**config.mk**
```make
export PLATFORM = asap7
export DESIGN_NAME = dds_register_reader
export DESIGN_NICKNAME = d
export VERILOG_FILES = /design/src/rtl/dds_spi_pkg.sv /design/src/rtl/spi_clk_tick.sv /design/src/rtl/dds_register_reader.sv
export SDC_FILE = /design/constraint.sdc
export NUM_CORES = 1
export LEC_CHECK = 0
export ABC_AREA = 1
export BUFFER_PORTS_ARGS = -buffer_cell BUFx2_ASAP7_75t_R
export CELL_PAD_IN_SITES_DETAIL_PLACEMENT = 1
export CELL_PAD_IN_SITES_GLOBAL_PLACEMENT = 1
export CORE_MARGIN = 1.2
export CORE_UTILIZATION = 47
export CORNER = BC
export DETAILED_ROUTE_END_ITERATION = 10
export GPL_TIMING_DRIVEN = 0
export PLACE_DENSITY = 0.85
export SKIP_LAST_GASP = 1
export SLEW_MARGIN = 40
export SYNTH_ARGS = -nofsm -noshare
export SYNTH_HDL_FRONTEND = slang
export SYNTH_SLANG_ARGS = --single-unit
```
**constraint.sdc**
```tcl
# times in ps, capacitances in fF
create_clock -name clk50MHz -period 250 [get_ports clk50MHz]
set_clock_uncertainty 5 [all_clocks]
set_input_delay 37.5 -clock clk50MHz [delete_from_list [all_inputs] [get_ports clk50MHz]]
set_output_delay 37.5 -clock clk50MHz [all_outputs]
set_load 3 [all_outputs]
```
**src/rtl/dds_spi_pkg.sv**
```systemverilog
// Shared definitions for the AD9951 serial-port read and write paths:
// controller state encoding, instruction-byte layout and its builder.
package dds_spi_pkg;

   localparam logic DDS_READ_FLAG = 1'b1;
   localparam int   DDS_ADDR_W    = 5;

   typedef enum logic [2:0] {
      IDLE   = 3'd0,
      ALIGN  = 3'd1,
      INSTR  = 3'd2,
      DATA   = 3'd3,
      STOP   = 3'd4,
      FINISH = 3'd5
   } dds_state_e;

   // Instruction byte: R/W flag, two reserved zero bits, register address.
   function automatic logic [7:0] dds_instr(input logic rw, input logic [DDS_ADDR_W-1:0] addr);
      return {rw, 2'b00, addr};
   endfunction

endpackage

```
**src/rtl/spi_clk_tick.sv**
```systemverilog
// Free-running 2-bit divider giving the SPI clock phase and the cycle
// before each rsclk rising/falling edge, shared by both DDS directions.
module spi_clk_tick (
   input  logic clk,
   input  logic reset,
   output logic sclk_phase_o,
   output logic rise_tick_o,
   output logic fall_tick_o
);

   logic [1:0] div_q;

   always_ff @(posedge clk) begin
      if (reset) begin
         div_q <= 2'd0;
      end else begin
         div_q <= div_q + 2'd1;
      end
   end

   assign sclk_phase_o = div_q[1];
   assign rise_tick_o  = (div_q == 2'd1);
   assign fall_tick_o  = (div_q == 2'd3);

endmodule

```
**src/rtl/dds_register_reader.sv**
```systemverilog
// AD9951 register read-back: sends a read instruction, releases SDIO and
// shifts in 1..MAXLENGTH bytes MSB-first, returned right-aligned.
module dds_register_reader
   import dds_spi_pkg::*;
#(
   parameter int LENGTH_BIT_COUNT = 3,
   parameter int MAXLENGTH        = 7,
   parameter int MAXLENGTH8       = MAXLENGTH * 8
) (
   input  logic                        clk50MHz,
   input  logic                        reset,
   input  logic                        Read_Start,
   input  logic [DDS_ADDR_W-1:0]       Read_Addr,
   input  logic [LENGTH_BIT_COUNT-1:0] Read_Bytes,
   output logic                        Read_Busy,
   output logic [MAXLENGTH8-1:0]       Read_Data,
   output logic                        Read_Data_Valid,
   output logic                        rsclk,
   output logic                        rcsbar,
   output logic                        rsdio_out,
   output logic                        rsdio_oe,
   input  logic                        rsdio_in
);

   localparam int CNT_W = LENGTH_BIT_COUNT + 3;

   logic sclk_phase, rise_tick, fall_tick;

   spi_clk_tick u_tick (
      .clk          (clk50MHz),
      .reset        (reset),
      .sclk_phase_o (sclk_phase),
      .rise_tick_o  (rise_tick),
      .fall_tick_o  (fall_tick)
   );

   dds_state_e                  state_q;
   logic [7:0]                  instr_q;
   logic [LENGTH_BIT_COUNT-1:0] bytes_m1_q;
   logic [CNT_W-1:0]            bitcnt_q;
   logic [MAXLENGTH8-1:0]       shreg_q;
   logic [MAXLENGTH8-1:0]       data_q;
   logic                        rcsbar_q, sdio_out_q, sdio_oe_q, busy_q, valid_q;

   always_ff @(posedge clk50MHz) begin
      if (reset) begin
         state_q    <= IDLE;
         instr_q    <= 8'd0;
         bytes_m1_q <= '0;
         bitcnt_q   <= '0;
         shreg_q    <= '0;
         data_q     <= '0;
         rcsbar_q   <= 1'b1;
         sdio_out_q <= 1'b0;
         sdio_oe_q  <= 1'b0;
         busy_q     <= 1'b0;
         valid_q    <= 1'b0;
      end else begin
         valid_q <= 1'b0;
         unique case (state_q)
            IDLE: begin
               if (Read_Start) begin
                  busy_q     <= 1'b1;
                  instr_q    <= dds_instr(DDS_READ_FLAG, Read_Addr);
                  bytes_m1_q <= Read_Bytes - LENGTH_BIT_COUNT'(1);
                  shreg_q    <= '0;
                  state_q    <= (Read_Bytes == '0) ? FINISH : ALIGN;
               end
            end
            // Select and first bit change together with rsclk low, so the
            // first rising edge lands two cycles after rcsbar falls.
            ALIGN: begin
               if (fall_tick) begin
                  rcsbar_q   <= 1'b0;
                  sdio_oe_q  <= 1'b1;
                  sdio_out_q <= instr_q[7];
                  bitcnt_q   <= CNT_W'(7);
                  state_q    <= INSTR;
               end
            end
            INSTR: begin
               if (fall_tick) begin
                  if (bitcnt_q != '0) begin
                     sdio_out_q <= instr_q[6];
                     instr_q    <= {instr_q[6:0], 1'b0};
                     bitcnt_q   <= bitcnt_q - CNT_W'(1);
                  end else begin
                     // 8*bytes-1 without a multiplier: {bytes-1, 3'b111}
                     sdio_oe_q <= 1'b0;
                     bitcnt_q  <= {bytes_m1_q, 3'b111};
                     state_q   <= DATA;
                  end
               end
            end
            DATA: begin
               if (rise_tick) begin
                  shreg_q <= {shreg_q[MAXLENGTH8-2:0], rsdio_in};
                  if (bitcnt_q == '0) begin
                     state_q <= STOP;
                  end else begin
                     bitcnt_q <= bitcnt_q - CNT_W'(1);
                  end
               end
            end
            STOP: begin
               if (fall_tick) begin
                  rcsbar_q <= 1'b1;
                  state_q  <= FINISH;
               end
            end
            FINISH: begin
               data_q  <= shreg_q;
               valid_q <= 1'b1;
               busy_q  <= 1'b0;
               state_q <= IDLE;
            end
            default: state_q <= IDLE;
         endcase
      end
   end

   // Select only toggles on the edge where the divider returns to 0,
   // i.e. while the phase bit is low, so the gated clock cannot glitch.
   assign rsclk           = sclk_phase & ~rcsbar_q;
   assign rcsbar          = rcsbar_q;
   assign rsdio_out       = sdio_out_q;
   assign rsdio_oe        = sdio_oe_q;
   assign Read_Busy       = busy_q;
   assign Read_Data       = data_q;
   assign Read_Data_Valid = valid_q;

endmodule

```
; After elaboration in Yosys (flattened, before gate mapping)
; Cells that the tools add are included.
[word_totals]
reg_bits = 139
input_bits = 12
output_inout_bits = 62
word_cells = 87
[op_classes]
add_sub_neg = 3
eq_ne = 16
n_mux = 35
n_bitwise = 2
n_reduce_logical = 19
[ops]
columns = op, n
row1 = $mux 56, 2
row2 = $pmux 56 s2, 1
row3 = $mux 6, 5
row4 = $mux 3, 8
row5 = $mux 8, 3
row6 = $ne 2x2->1 const B, 9
row7 = $pmux 6 s3, 1
row8 = $pmux 8 s2, 1
row9 = $pmux 3 s5, 1
row10 = $reduce_and 4->1, 3
row11 = $reduce_bool 2->1, 5
row12 = $mux 1, 9
row13 = $pmux 1 s2, 4
row14 = $reduce_and 7->1, 1
row15 = $eq 3x2->1 const B, 2
row16 = $eq 3x3->1 const B, 2
row17 = $logic_not 3->1, 2
row18 = $logic_not 6->1, 1
row19 = $reduce_and 3->1, 2
row20 = $reduce_bool 6->1, 1
row21 = $sub 6x1->6 const B, 1
row22 = $reduce_and 5->1, 1
row23 = $reduce_and 2->1, 2
row24 = $eq 3x1->1 const B, 1
row25 = other kinds (7), 7

; Longest topological paths before layout
; Gate-level depths: netlist of run 1.
[logic_depth]
word_depth = 4
ltp_mapped = 10
mapped_depth_nobuf = 8

; Hierarchy
; From an unflattened synthesis of run 1, not the netlist that was laid out.
[hier_totals]
hier_cells = 769
hier_area_um2 = 97.365
[modules_own_cells]
columns = mod, instances, cells_per_inst, area_per_inst_um2, seq_area_each_um2
row1 = dds_register_reader, 1, 759, 95.995, 39.949
row2 = spi_clk_tick, 1, 10, 1.371, 0.583

; Least setup slack after synthesis of run 1
; OpenSTA, ideal clock, no wires.
[synth_timing]
path_kind = register to register
from = register state_q[2]
to = register shreg_q[35]
setup_ps = 11.6
arrival_ps = 184.4
t_required_ps = 233.4
path_slack_ps = 49.0
stages_incl_launch_ff = 10
n_path_buf = 2
period_less_slack_ps = 201.0
cell_sequence = DFFHQNx1 -> INVx2 -> NOR3x2 -> NAND2x2 -> INVx2 -> AO21x2 -> BUFx12f -> BUFx6f -> OAI21x1 -> AOI21x1
[synth_via]
elab_chain_len = 3
elab_cells_between_ends = 7
cone_classes = eq/ne: 3 / mux: 1 / reduce/logical: 3
[synth_rtl]
columns = item, line_no
row1 = "start, declared", dds_register_reader.sv:37  ; dds_state_e state_q;
row2 = "start signal, assigned", dds_register_reader.sv:67  ; state_q <= (Read_Bytes == '0) ? FINISH : ALIGN;
row3 = $eq 3x2->1 / $logic_not 3->1 (equally long branches), dds_register_reader.sv:60  ; unique case (state_q)
row4 = $ne 2x2->1 (no source line) / $reduce_bool 2->1 (equally long branches), --
row5 = $reduce_and 3->1 (no source line), --
row6 = "end signal, assigned", dds_register_reader.sv:97  ; shreg_q <= {shreg_q[MAXLENGTH8-2:0], rsdio_in};
row7 = "end, declared", dds_register_reader.sv:41  ; logic [MAXLENGTH8-1:0] shreg_q;
; Several ways; a longest one is shown, not always the timed one.
; A chain may end at the register's enable or synchronous reset.

; Worst setup path after layout of run 1
[layout_timing]
from = register state_q[2]
to = register shreg_q[22]
; The elaborated chain is that of the path after synthesis.

==> out/metrics.cfg, run 1 <==
[status]
status=finished clean

[timing]
fin_crit_sh_pct=88.5
fin_crit_ps=221
rsz0062_at_grt=false
relSlewSlack_pct=83.1
tightest_slew_ps=54.0
drv_slew=0
hold_violations=0
setup_tns_ps=0
fmax_mhz=4520
setup_violations=0
setup_ws_ps=28.8

[drt]
drt_iter0_markers=91
vias_per_cell=6.48
wl_per_cell_um=1.92
drc=0
first_pass_iters=4
drt-total-wl_um=1870
ant_nets=0
vias=6329

[logic_synthesis]
ys_seq_area_share_pct=41.5
netlist_instances=758
yosys_warnings=1
synth.avg_cell_area_um2=0.129
synth_area_um2=97.6
yosys_register_bits=139
synth.net_count=770
synth_top_area_share_pct=41.5
ys_types=28
synth_area_leader_cell=DFFHQNx1
synth.area.top_cells=DFFHQNx1, OA21x2, AOI21x1, OAI21x1, NAND2x1

[clock_network]
cts.sinks=139
cts_setup_buffers=0
insertion_delay_ps=62
clockRootBuffer=BUFx4
cts_buffer_depth=2
cts_tree=done
numCtsBuffers=17
h-tree-depth=4
ctsResizeCount=0
clk_pin_slew_worst_paths_ps=12

[floorplanning]
boundaryPins=74
die_area_um2=283
core.rowCount=52
fp.coreArea_um2=202
chipWidth_um=16.8
die_height_um=16.8
initial_core_util_pct=48.4

[power_and_ir_drop]
p_leak_uw=0.0774
p_total_uw=2590
ir_worst_vdd_v=0.00684
p_per_area_nw_per_um2=23100

[placement]
place_congestion=0.548
post-place-ws_ps=32.5
dp_hpwl_um=1400
io_buffer_count=73

[setup_path]
critPathRequiredTime_ps=294
crit_type=flop to flop
cp-start-kind=flop
endpoint_kind=flop
crit_arrival_ps=265
cp_cell_sequence=INVx2 -> NOR3x2 -> NAND2x2 -> OAI21x1 -> NOR2x1 -> BUFx6f -> BUFx12f -> NAND2x1 -> AOI21x1
cp_top_family=buffers and inverters
crit_fanout=10
path_buf_inv=3
critPathMaxStageDelay_ps=52
cp_slowest_cell=DFFHQNx1

[layout]
seqCellArea_um2=40.5
multi_input_area_um2=44.6
layout.nets=872
antenna_cells=0
fillers=1416
drive_gt1_share_pct=36.3
area_delta_synth_final_pct=15.1

[worst_hold_path]
hp-class=primary input to flop

[global_routing]
grt_max_degree=17
grt_overflow=0
grt_pass1_wl_um=3090
first_global_vias=6401
grtUsageTotal_pct=8.45

[job]
maxCapViolations=0

-- worst register-to-register path, stage delays in order (launching register included) --
cell      delay (ps)
DFFHQNx1          52
INVx2             26
NOR3x2            21
NAND2x2           15
OAI21x1           14
NOR2x1            13
BUFx6f            21
BUFx12f           22
NAND2x1           12
AOI21x1            9
-- synth_stat cells --
| master | n |
|---|---|
| XNOR2x2 | 2 |
| INVx1 | 143 |
| INVx2 | 6 |
| INVx3 | 1 |
| AO21x1 | 9 |
| XOR2x2 | 3 |
| NOR3x1 | 1 |
| AOI22x1 | 2 |
| NOR2x2 | 5 |
| AOI21x1 | 78 |
| BUFx2 | 28 |
| NAND3x1 | 4 |
| NOR2x1 | 14 |
| BUFx3 | 4 |
| OA21x2 | 121 |
| NAND2x2 | 3 |
| OAI21x1 | 76 |
| AND3x4 | 1 |
| AND2x2 | 5 |
| NAND2x1 | 82 |
| OR2x2 | 4 |
| BUFx6f | 6 |
| AND3x1 | 8 |
| DFFHQNx1 | 139 |
| BUFx12f | 8 |
| AO21x2 | 1 |
| NOR3x2 | 1 |
| BUFx4f | 3 |
-- report_power, final --
| part | internal [uW] | switching [uW] |
|---|---|---|
| sequential | 924 | 28.6 |
| clock | 595 | 332 |
| combinational | 274 | 439 |
-- cell families (layout without fill, tap and decap cells) --
family                 count (synthesis)  count (layout)  synth area share [%]
AO/OA/AOI/OAI                        287             287                  32.3
XOR/XNOR                               5               5                 0.822
buffers and inverters                199             314                  12.7
flip-flops                           139             139                  41.5
AND/OR/NAND/NOR                      128             128                  12.7
-- layer usage --
layer | part of all wire [%] | vias up | GRT usage [%] | wire length (um)
M1 | - | 2593 | - | -
M2 | 41 | 3483 | 18.3 | 760
M3 | 52 | 191 | 18.0 | 975
M4 | 5.2 | 62 | 2.56 | 97
M5 | 2.1 | 0 | 1.98 | 39
M6 | 0 | 0 | 0 | 0
M7 | 0 | - | 0 | 0
-- layout by cell type, fill, tap and decap left out, types with 9 or more instances in the layout --
| master | Yosys | final |
|---|---|---|
| OA21x2 | 121 | 121 |
| AOI21x1 | 78 | 78 |
| BUFx4f | 3 | 10 |
| NAND2x1 | 82 | 82 |
| BUFx10 | 0 | 16 |
| DFFHQNx1 | 139 | 139 |
| AO21x1 | 9 | 9 |
| BUFx2 | 28 | 114 |
| OAI21x1 | 76 | 76 |
| INVx1 | 143 | 143 |
| NOR2x1 | 14 | 14 |
-- state kept, by name, summed over array words and instances, names as in the netlist --
signal           count
Read_Data           56
shreg_q             56
instr_q              8
bitcnt_q             6
bytes_m1_q           3
state_q              3
u_tick.div_q         2
Read_Busy            1
Read_Data_Valid      1
rcsbar               1
rsdio_oe             1
rsdio_out            1
-- path summary, 6_finish.rpt --
| path | slack [ps] | cells after the start | endpoint | startpoint |
|---|---|---|---|---|
| setup / recovery | 29 | 9 | shreg_q[22] | state_q[2] |
| setup reg to reg | 29 | 9 | shreg_q[22] | state_q[2] |
| hold reg to reg | 40 | 2 | u_tick.div_q[1] | u_tick.div_q[0] |
| hold / removal | 3 | 4 | instr_q[1] | Read_Addr[1] |
-- what timing repair did --
item	in CTS	in global routing
hold buffers	8	2
hold endpoints to repair	5	2
setup endpoints to repair	0	0
-- metrics by stage --
stage | hold slack (ps) | utilization (%) | area (um^2) | instances
CTS | 0.217 | 55.6 | 112 | 975
finish | 2.89 | 55.7 | 112 | 977
floorplan | 28.4 | - | 97.6 | 758
detailed placement | 39.7 | 52.5 | 106 | 935
global route | 0.791 | 55.7 | 112 | 977
global placement | 38.3 | 52.5 | 106 | 935
-- area by class of cell --
type,instances,area share (%)
Multi-Input combinational cell,420,39.8
Clock buffer,31,4.93
Buffer,49,5.09
Sequential cell,139,36.1
Timing Repair Buffer,83,5.39
Tap cell,104,2.70
Inverter,150,5.95
Clock inverter,1,0.0909
Power figures use the tool's default switching activity.
==> run 2, diff against run 1 <==
--- a/config.mk
+++ b/config.mk
@@ -15,6 +15,7 @@
 export DETAILED_ROUTE_END_ITERATION = 10
 export GPL_TIMING_DRIVEN = 0
 export PLACE_DENSITY = 0.85
+export REMOVE_ABC_BUFFERS = 1
 export SKIP_LAST_GASP = 1
 export SLEW_MARGIN = 40
 export SYNTH_ARGS = -nofsm -noshare
==> run 2 against run 1 <==
Compared with the run above: register-to-register slack got worse by 21 ps; hold slack better by 1.2 ps; sequential power is 0.4% higher; sequential share of layout area rose by 0.14 points; routed wire length shrank 5.5%; final cell count is 3.3% lower; fmax decreased by 8.8%; worst setup slack worse by 21 ps; clock power is 9% higher; via count fell by 2.6%; die area unchanged; sequential cell count did not move; critical path type unchanged; highest routed layer unchanged.
==> out/metrics.cfg, run 2 (synthesis results as in run 1) <==
[drt]
wl_m2_um=689  ; was 760 um
route.m4.wl_um=85  ; was 97 um
drt_iter0_markers=65  ; was 91
vias=6165  ; was 6329
wl_per_cell_um=1.87  ; was 1.92 um
first_pass_iters=3  ; was 4
drc=0  ; unchanged
route.m3.wl_um=958  ; was 975 um
vias_per_cell=6.52  ; was 6.48
drt-total-wl_um=1770  ; was 1870 um
ant_nets=0  ; unchanged

[placement]
post-place-ws_ps=-85.1  ; was 32.5 ps
place_congestion=0.506  ; was 0.548
io_buffer_count=73  ; unchanged
placed_cell_area_um2=104  ; was 106 um^2
dp_hpwl_um=1260  ; was 1400 um

[floorplanning]
chipWidth_um=16.8  ; unchanged
fp.coreArea_um2=202  ; unchanged
initial_core_util_pct=48.4  ; unchanged
boundaryPins=74  ; unchanged
core.rowCount=52  ; unchanged
die_area_um2=283  ; unchanged
die_height_um=16.8  ; unchanged

[global_routing]
grt_overflow=0  ; unchanged
grt_pass1_wl_um=2950  ; was 3090 um
grt_max_degree=59  ; was 17
grtUsageTotal_pct=7.93  ; was 8.45%
first_global_vias=6327  ; was 6401

[power_and_ir_drop]
p_leak_uw=0.0776  ; was 0.0774 uW
p_per_area_nw_per_um2=23800  ; was 23100 nW/um^2
ir_worst_vdd_v=0.00761  ; was 0.00684 V

[setup_path]
endpoint_kind=flop  ; unchanged
crit_type=flop to flop  ; unchanged
cp_cell_sequence=INVx3 -> AND3x4 -> INVx4 -> BUFx16f -> OA21x2  ; was INVx2 -> NOR3x2 -> NAND2x2 -> OAI21x1 -> NOR2x1 -> BUFx6f -> BUFx12f -> NAND2x1 -> AOI21x1
cp-start-kind=flop  ; unchanged
critPathMaxStageDelay_ps=54  ; was 52 ps
crit_arrival_ps=295  ; was 265 ps
critPathRequiredTime_ps=303  ; was 294 ps
cp_slowest_cell=DFFHQNx2  ; was DFFHQNx1
crit_fanout=58  ; was 10

[layout]
final_common_cell=INVx1  ; unchanged
drive_gt1_share_pct=34.8  ; was 36.3%
seqCellArea_um2=40.6  ; was 40.5 um^2
area_delta_synth_final_pct=14.8  ; was 15.1%
multi_input_area_um2=44.9  ; was 44.6 um^2
antenna_cells=0  ; unchanged
postLayoutCellArea_um2=112  ; about the same
final_cell_mix=INVx1, DFFHQNx1, OA21x2, BUFx2, NAND2x1  ; unchanged
fillers=1372  ; was 1416
layout.nets=840  ; was 872

[timing]
drv_slew=0  ; unchanged
tightest_slew_ps=105  ; was 54.0 ps
setup_violations=0  ; unchanged
relSlewSlack_pct=67.2  ; was 83.1%
fin_crit_ps=243  ; was 221 ps
setup_ws_ps=7.34  ; was 28.8 ps
fmax_mhz=4120  ; was 4520 MHz
fin_crit_sh_pct=97.1  ; was 88.5%
hold_violations=0  ; unchanged

[clock_network]
cts.sinks=139  ; unchanged
numCtsBuffers=17  ; unchanged
cts_buffer_depth=2  ; unchanged
insertion_delay_ps=62  ; about the same
clockRootBuffer=BUFx4  ; unchanged
clk_pin_slew_worst_paths_ps=12  ; about the same
h-tree-depth=4  ; unchanged
cts_tree=done  ; unchanged

[status]
status=finished clean  ; unchanged

[job]
maxCapViolations=0  ; unchanged

[worst_hold_path]
hp-class=primary input to flop  ; unchanged

[run 2: changes by cell type in the layout (fill, tap and decap cells not counted), sizes merged]
cell / delta
BUF: -38
CKINVDC: +1
INV: +5
[run 2: metal layers]
| metal | vias up | share of wire (%) | global-route usage [%] |
|---|---|---|---|
| M5 | 0 | 2.0 | 1.97 |
| M4 | 53 | 4.8 | 2.40 |
| M3 | 185 | 54 | 17.6 |
| M6 | 0 | 0 | 0 |
| M7 | - | 0 | 0 |
| M1 | 2529 | - | - |
| M2 | 3398 | 39 | 16.3 |
[run 2: power by group]
| group | internal (uW) | leakage (uW) | switching, uW | total (uW) |
|---|---|---|---|---|
| registers | 925 | 0.0230 | 32.6 | 957 |
| logic | 267 | 0.0488 | 432 | 699 |
| clock network | 640 | 0.00585 | 372 | 1010 |
| total | 1830 | 0.0776 | 836 | 2670 |
[run 2: final timing paths]
path | slack (ps) | to | start | cells after the start
max | 7 | Read_Data[48] | state_q[2] | 5
min | 4 | bytes_m1_q[0] | Read_Bytes[0] | 4
max reg2reg | 7 | Read_Data[48] | state_q[2] | 5
min reg2reg | 39 | shreg_q[55] | shreg_q[55] | 3
[run 2: stage by stage]
| stage | total power (uW) | setup TNS, ps | hold slack, ps | instances | utilization, % |
|---|---|---|---|---|---|
| finish | 2670 | 0 | 4.12 | 945 | 55.5 |
| global route | 2730 | -0.00963 | 2.77 | 945 | 55.5 |
| CTS | 2670 | -1.50 | 1.15 | 942 | 55.4 |
| detailed placement | 1670 | -4976 | 38.9 | 899 | 51.7 |
| global placement | 1560 | -26392 | 38.3 | 886 | 49.7 |
| floorplan | 1470 | -15465 | 27.2 | 709 | - |
[run 2: timing repair]
action | in CTS | in global routing
hold buffers | 10 | 1
setup endpoints to repair | 85 | 52
resized for setup | 5 | 2
setup buffers | 1 | 2
gates cloned | 0 | 0
pin swaps | 1 | 0
endpoints found under the hold margin | 7 | 1
[run 2: cell type report]
cell class	count	area share, %
repair buffers	100	9.22
multi-input cells	420	40.1
clock buffers	25	4.91
flip-flops and latches	139	36.2
well taps	104	2.71
clock inverters	7	0.820
inverters	150	6.04
[run 2: worst max-delay path, delay by kind of cell, from the launching register on]
| kind | cells | cell delay (ps) |
|---|---|---|
| buffers and inverters | 3 | 85 |
| flip-flops | 1 | 54 |
| AND/OR/NAND/NOR | 1 | 50 |
| AO/OA/AOI/OAI | 1 | 23 |
==> run 3, diff against run 2 <==
--- a/config.mk
+++ b/config.mk
@@ -5,7 +5,6 @@
 export SDC_FILE = /design/constraint.sdc
 export NUM_CORES = 1
 export LEC_CHECK = 0
-export ABC_AREA = 1
 export BUFFER_PORTS_ARGS = -buffer_cell BUFx2_ASAP7_75t_R
 export CELL_PAD_IN_SITES_DETAIL_PLACEMENT = 1
 export CELL_PAD_IN_SITES_GLOBAL_PLACEMENT = 1
==> constraint.sdc (replaced) <==
# times in ps, capacitances in fF
create_clock -name clk50MHz -period 250 [get_ports clk50MHz]
set_clock_uncertainty 5 [all_clocks]
set_input_delay 0 -clock clk50MHz [delete_from_list [all_inputs] [get_ports clk50MHz]]
set_output_delay 0 -clock clk50MHz [all_outputs]
set_load 3 [all_outputs]
==> run 3 against run 2 <==
Compared with the run above: register-to-register slack gained 5 ps; sequential share of layout area grew 3.1 points; cell area shrank 7.8%; area after synthesis shrank 12%; global-route usage grew 0.46 points; first-iteration DRC count grew to 2.8 times the previous value; worst setup slack gained 5.4 ps; fmax grew 2.3%.
==> out/metrics.cfg, run 3 <==
[logic_synthesis]
ys_seq_area_share_pct=47.3  ; was 41.5%
synth_flop_cell=DFFHQNx1  ; unchanged
yosys_warnings=1  ; unchanged
synth_area_leader_cell=DFFHQNx1  ; unchanged
synth_top_area_share_pct=47.3  ; was 41.5%
synth.top_cells.by_count=DFFHQNx1, NAND2x1, INVx1  ; was INVx1, DFFHQNx1, OA21x2
synth.avg_cell_area_um2=0.139  ; was 0.129 um^2
synth.area.top_cells=DFFHQNx1, OAI22x1, OA211x2, NAND2x1, AND2x2  ; was DFFHQNx1, OA21x2, AOI21x1, OAI21x1, NAND2x1
netlist_instances=616  ; was 758
synthMostInstantiatedCell=DFFHQNx1  ; was INVx1
synth_area_um2=85.8  ; was 97.6 um^2
synth-async-reset-ratio_pct=0  ; unchanged
ys_types=33  ; was 28
yosys_register_bits=139  ; unchanged

[floorplanning]
initial_core_util_pct=48.2  ; was 48.4%
die_area_um2=253  ; was 283 um^2
die_height_um=15.9  ; was 16.8 um
fp.coreArea_um2=178  ; was 202 um^2
core.rowCount=49  ; was 52
chipWidth_um=15.9  ; was 16.8 um
boundaryPins=74  ; unchanged

[timing]
drv_slew=0  ; unchanged
timing.hold.ws_ps=1.35  ; was 4.12 ps
relSlewSlack_pct=68.0  ; was 67.2%
setup_violations=0  ; unchanged
fmax_mhz=4220  ; was 4120 MHz
hold_violations=0  ; unchanged
tightest_slew_ps=102  ; was 105 ps
fin_crit_ps=237  ; was 243 ps
setup_tns_ps=0  ; unchanged
rsz0062_at_grt=false
fin_crit_sh_pct=94.9  ; was 97.1%

[drt]
drt-total-wl_um=1720  ; was 1770 um
vias=5759  ; was 6165
drt_iter0_markers=185  ; was 65
first_pass_iters=4  ; was 3
ant_nets=0  ; unchanged
drc=0  ; unchanged
vias_per_cell=6.91  ; was 6.52
wl_per_cell_um=2.06  ; was 1.87 um

[power_and_ir_drop]
p_leak_uw=0.0718  ; was 0.0776 uW
ir_worst_vdd_v=0.00655  ; was 0.00761 V
p_per_area_nw_per_um2=20500  ; was 23800 nW/um^2

[setup_path]
worst-r2r-cell-count=7  ; was 5
critPathRequiredTime_ps=302  ; was 303 ps
crit_fanout=20  ; was 58
crit_type=flop to flop  ; unchanged
reg2reg_from=u_tick.div_q[1]  ; was state_q[2]
crit_arrival_ps=289  ; was 295 ps
regToRegSetupSlack_ps=13  ; was 7 ps
cp_cell_sequence=INVx1 -> OR5x2 -> NAND2x2 -> BUFx3 -> BUFx16f -> OAI22x1 -> AND2x2  ; was INVx3 -> AND3x4 -> INVx4 -> BUFx16f -> OA21x2
reg2reg_to=shreg_q[16]  ; was Read_Data[48]
endpoint_kind=flop  ; unchanged
cp-start-kind=flop  ; unchanged
critPathMaxStageDelay_ps=53  ; was 54 ps
cp_slowest_cell=DFFHQNx1  ; was DFFHQNx2

[placement]
placed_cells=749  ; was 899
dp_hpwl_um=1040  ; was 1260 um
place_congestion=0.555  ; was 0.506
placed_cell_area_um2=93.0  ; was 104 um^2
io_buffer_count=73  ; unchanged

[clock_network]
h-tree-depth=4  ; unchanged
clockRootBuffer=BUFx4  ; unchanged
numCtsBuffers=17  ; unchanged
cts_tree=done  ; unchanged
cts.sinks=139  ; unchanged
insertion_delay_ps=64  ; was 62 ps
clk_pin_slew_worst_paths_ps=13  ; was 12 ps
cts_buffer_depth=2  ; unchanged

[worst_hold_path]
hold_end=bytes_m1_q[0]  ; unchanged
min_path_cells=6  ; was 4
hp-class=primary input to flop  ; unchanged
hold_start=Read_Bytes[0]  ; unchanged

[layout]
antenna_cells=0  ; unchanged
layout.nets=735  ; was 840
postLayoutCellArea_um2=103  ; was 112 um^2
final_cell_mix=DFFHQNx1, BUFx2, NAND2x1, INVx1, OA211x2  ; was INVx1, DFFHQNx1, OA21x2, BUFx2, NAND2x1
fillers=1183  ; was 1372
area_delta_synth_final_pct=20.4  ; was 14.8%
layout.cells.non_filler=834  ; was 945
seqCellArea_um2=40.6  ; unchanged
multi_input_area_um2=37.6  ; was 44.9 um^2
drive_gt1_share_pct=44.4  ; was 34.8%
final_common_cell=DFFHQNx1  ; was INVx1

[status]
status=finished clean  ; unchanged

[global_routing]
grtUsageTotal_pct=8.39  ; was 7.93%
grt_overflow=0  ; unchanged
first_global_vias=5621  ; was 6327
grt_pass1_wl_um=2750  ; was 2950 um
grt_max_degree=53  ; was 59

[job]
maxCapViolations=0  ; unchanged

==> run 3: cell types whose count changed in the layout (fill, tap and decap cells not counted), moves of 7 or more <==
cell,change
BUFx2,+33
INVx1,-67
NOR2x2,-7
NAND2x1,-7
OA21x2,-116
AOI21x1,-68
OR4x1,+8
OAI21x1,-73
OR3x1,+7
OA211x2,+66
OAI22x1,+56
AND2x2,+60
==> run 3: cell families after synthesis <==
| logic type | count (synthesis) | synth area share (%) |
|---|---|---|
| and+or+nand+nor | 188 | 19.7 |
| xor gates and xnor gates | 3 | 0.561 |
| DFF | 139 | 47.3 |
| AOI/OAI and AO/OA | 159 | 23.4 |
| buffers and inverters | 127 | 9.14 |
==> run 3: critical path, delay by kind of cell, from the launching register on <==
kind,cells,cell delay (ps)
simple gates,3,80
buf+inv,3,67
flops,1,53
compound gates,1,12
==> run 3: routing by layer <==
metal | GRT usage, % | vias up | wire length, um
M7 | 0 | - | 0
M6 | 0 | 0 | 0
M5 | 1.97 | 0 | 41
M4 | 2.97 | 59 | 101
M3 | 16.9 | 196 | 856
M2 | 18.9 | 3215 | 717
M1 | - | 2289 | -
==> run 3: cell type report <==
| class | instances | area share (%) |
|---|---|---|
| Inverter | 78 | 3.37 |
| Timing Repair Buffer | 137 | 12.3 |
| Sequential cell | 139 | 39.3 |
| Tap cell | 98 | 2.77 |
| Multi-Input combinational cell | 350 | 36.4 |
| Clock inverter | 9 | 1.00 |
| Clock buffer | 23 | 4.86 |
==> run 3: how the worst max path moves through the flow <==
stage / startpoint / end / slack (ps)
floorplan: state_q[2] / shreg_q[0] / -424
global placement: state_q[2] / shreg_q[13] / -529
detailed placement: state_q[2] / shreg_q[13] / -39
CTS: state_q[0] / instr_q[0] / 7
global route: u_tick.div_q[1] / shreg_q[16] / 7
finish: u_tick.div_q[1] / shreg_q[16] / 13
==> run 3: report_power, final <==
part           leakage, uW  internal [uW]  switching [uW]
clock              0.00548            594             369
combinational       0.0433            116             142
sequential          0.0230            877            17.7
==> run 3: through the flow <==
| step | setup WS [ps] | utilization [%] | total power (uW) |
|---|---|---|---|
| CTS | 6.96 | 57.7 | 2110 |
| detailed placement | -38.7 | 52.3 | 1140 |
| global placement | -529 | 50.3 | 1120 |
| finish | 12.8 | 58.1 | 2110 |
| floorplan | -424 | - | 1080 |
| global route | 7.48 | 58.1 | 2160 |
==> run 3: what timing repair did <==
action / CTS / global route
gates resized for setup: 3 / 0
setup buffers: 6 / 5
hold buffers: 41 / 1
hold endpoints to repair: 20 / 1
endpoints found under the setup margin: 55 / 8
gates cloned: 0 / 0
pin swaps: 1 / 1
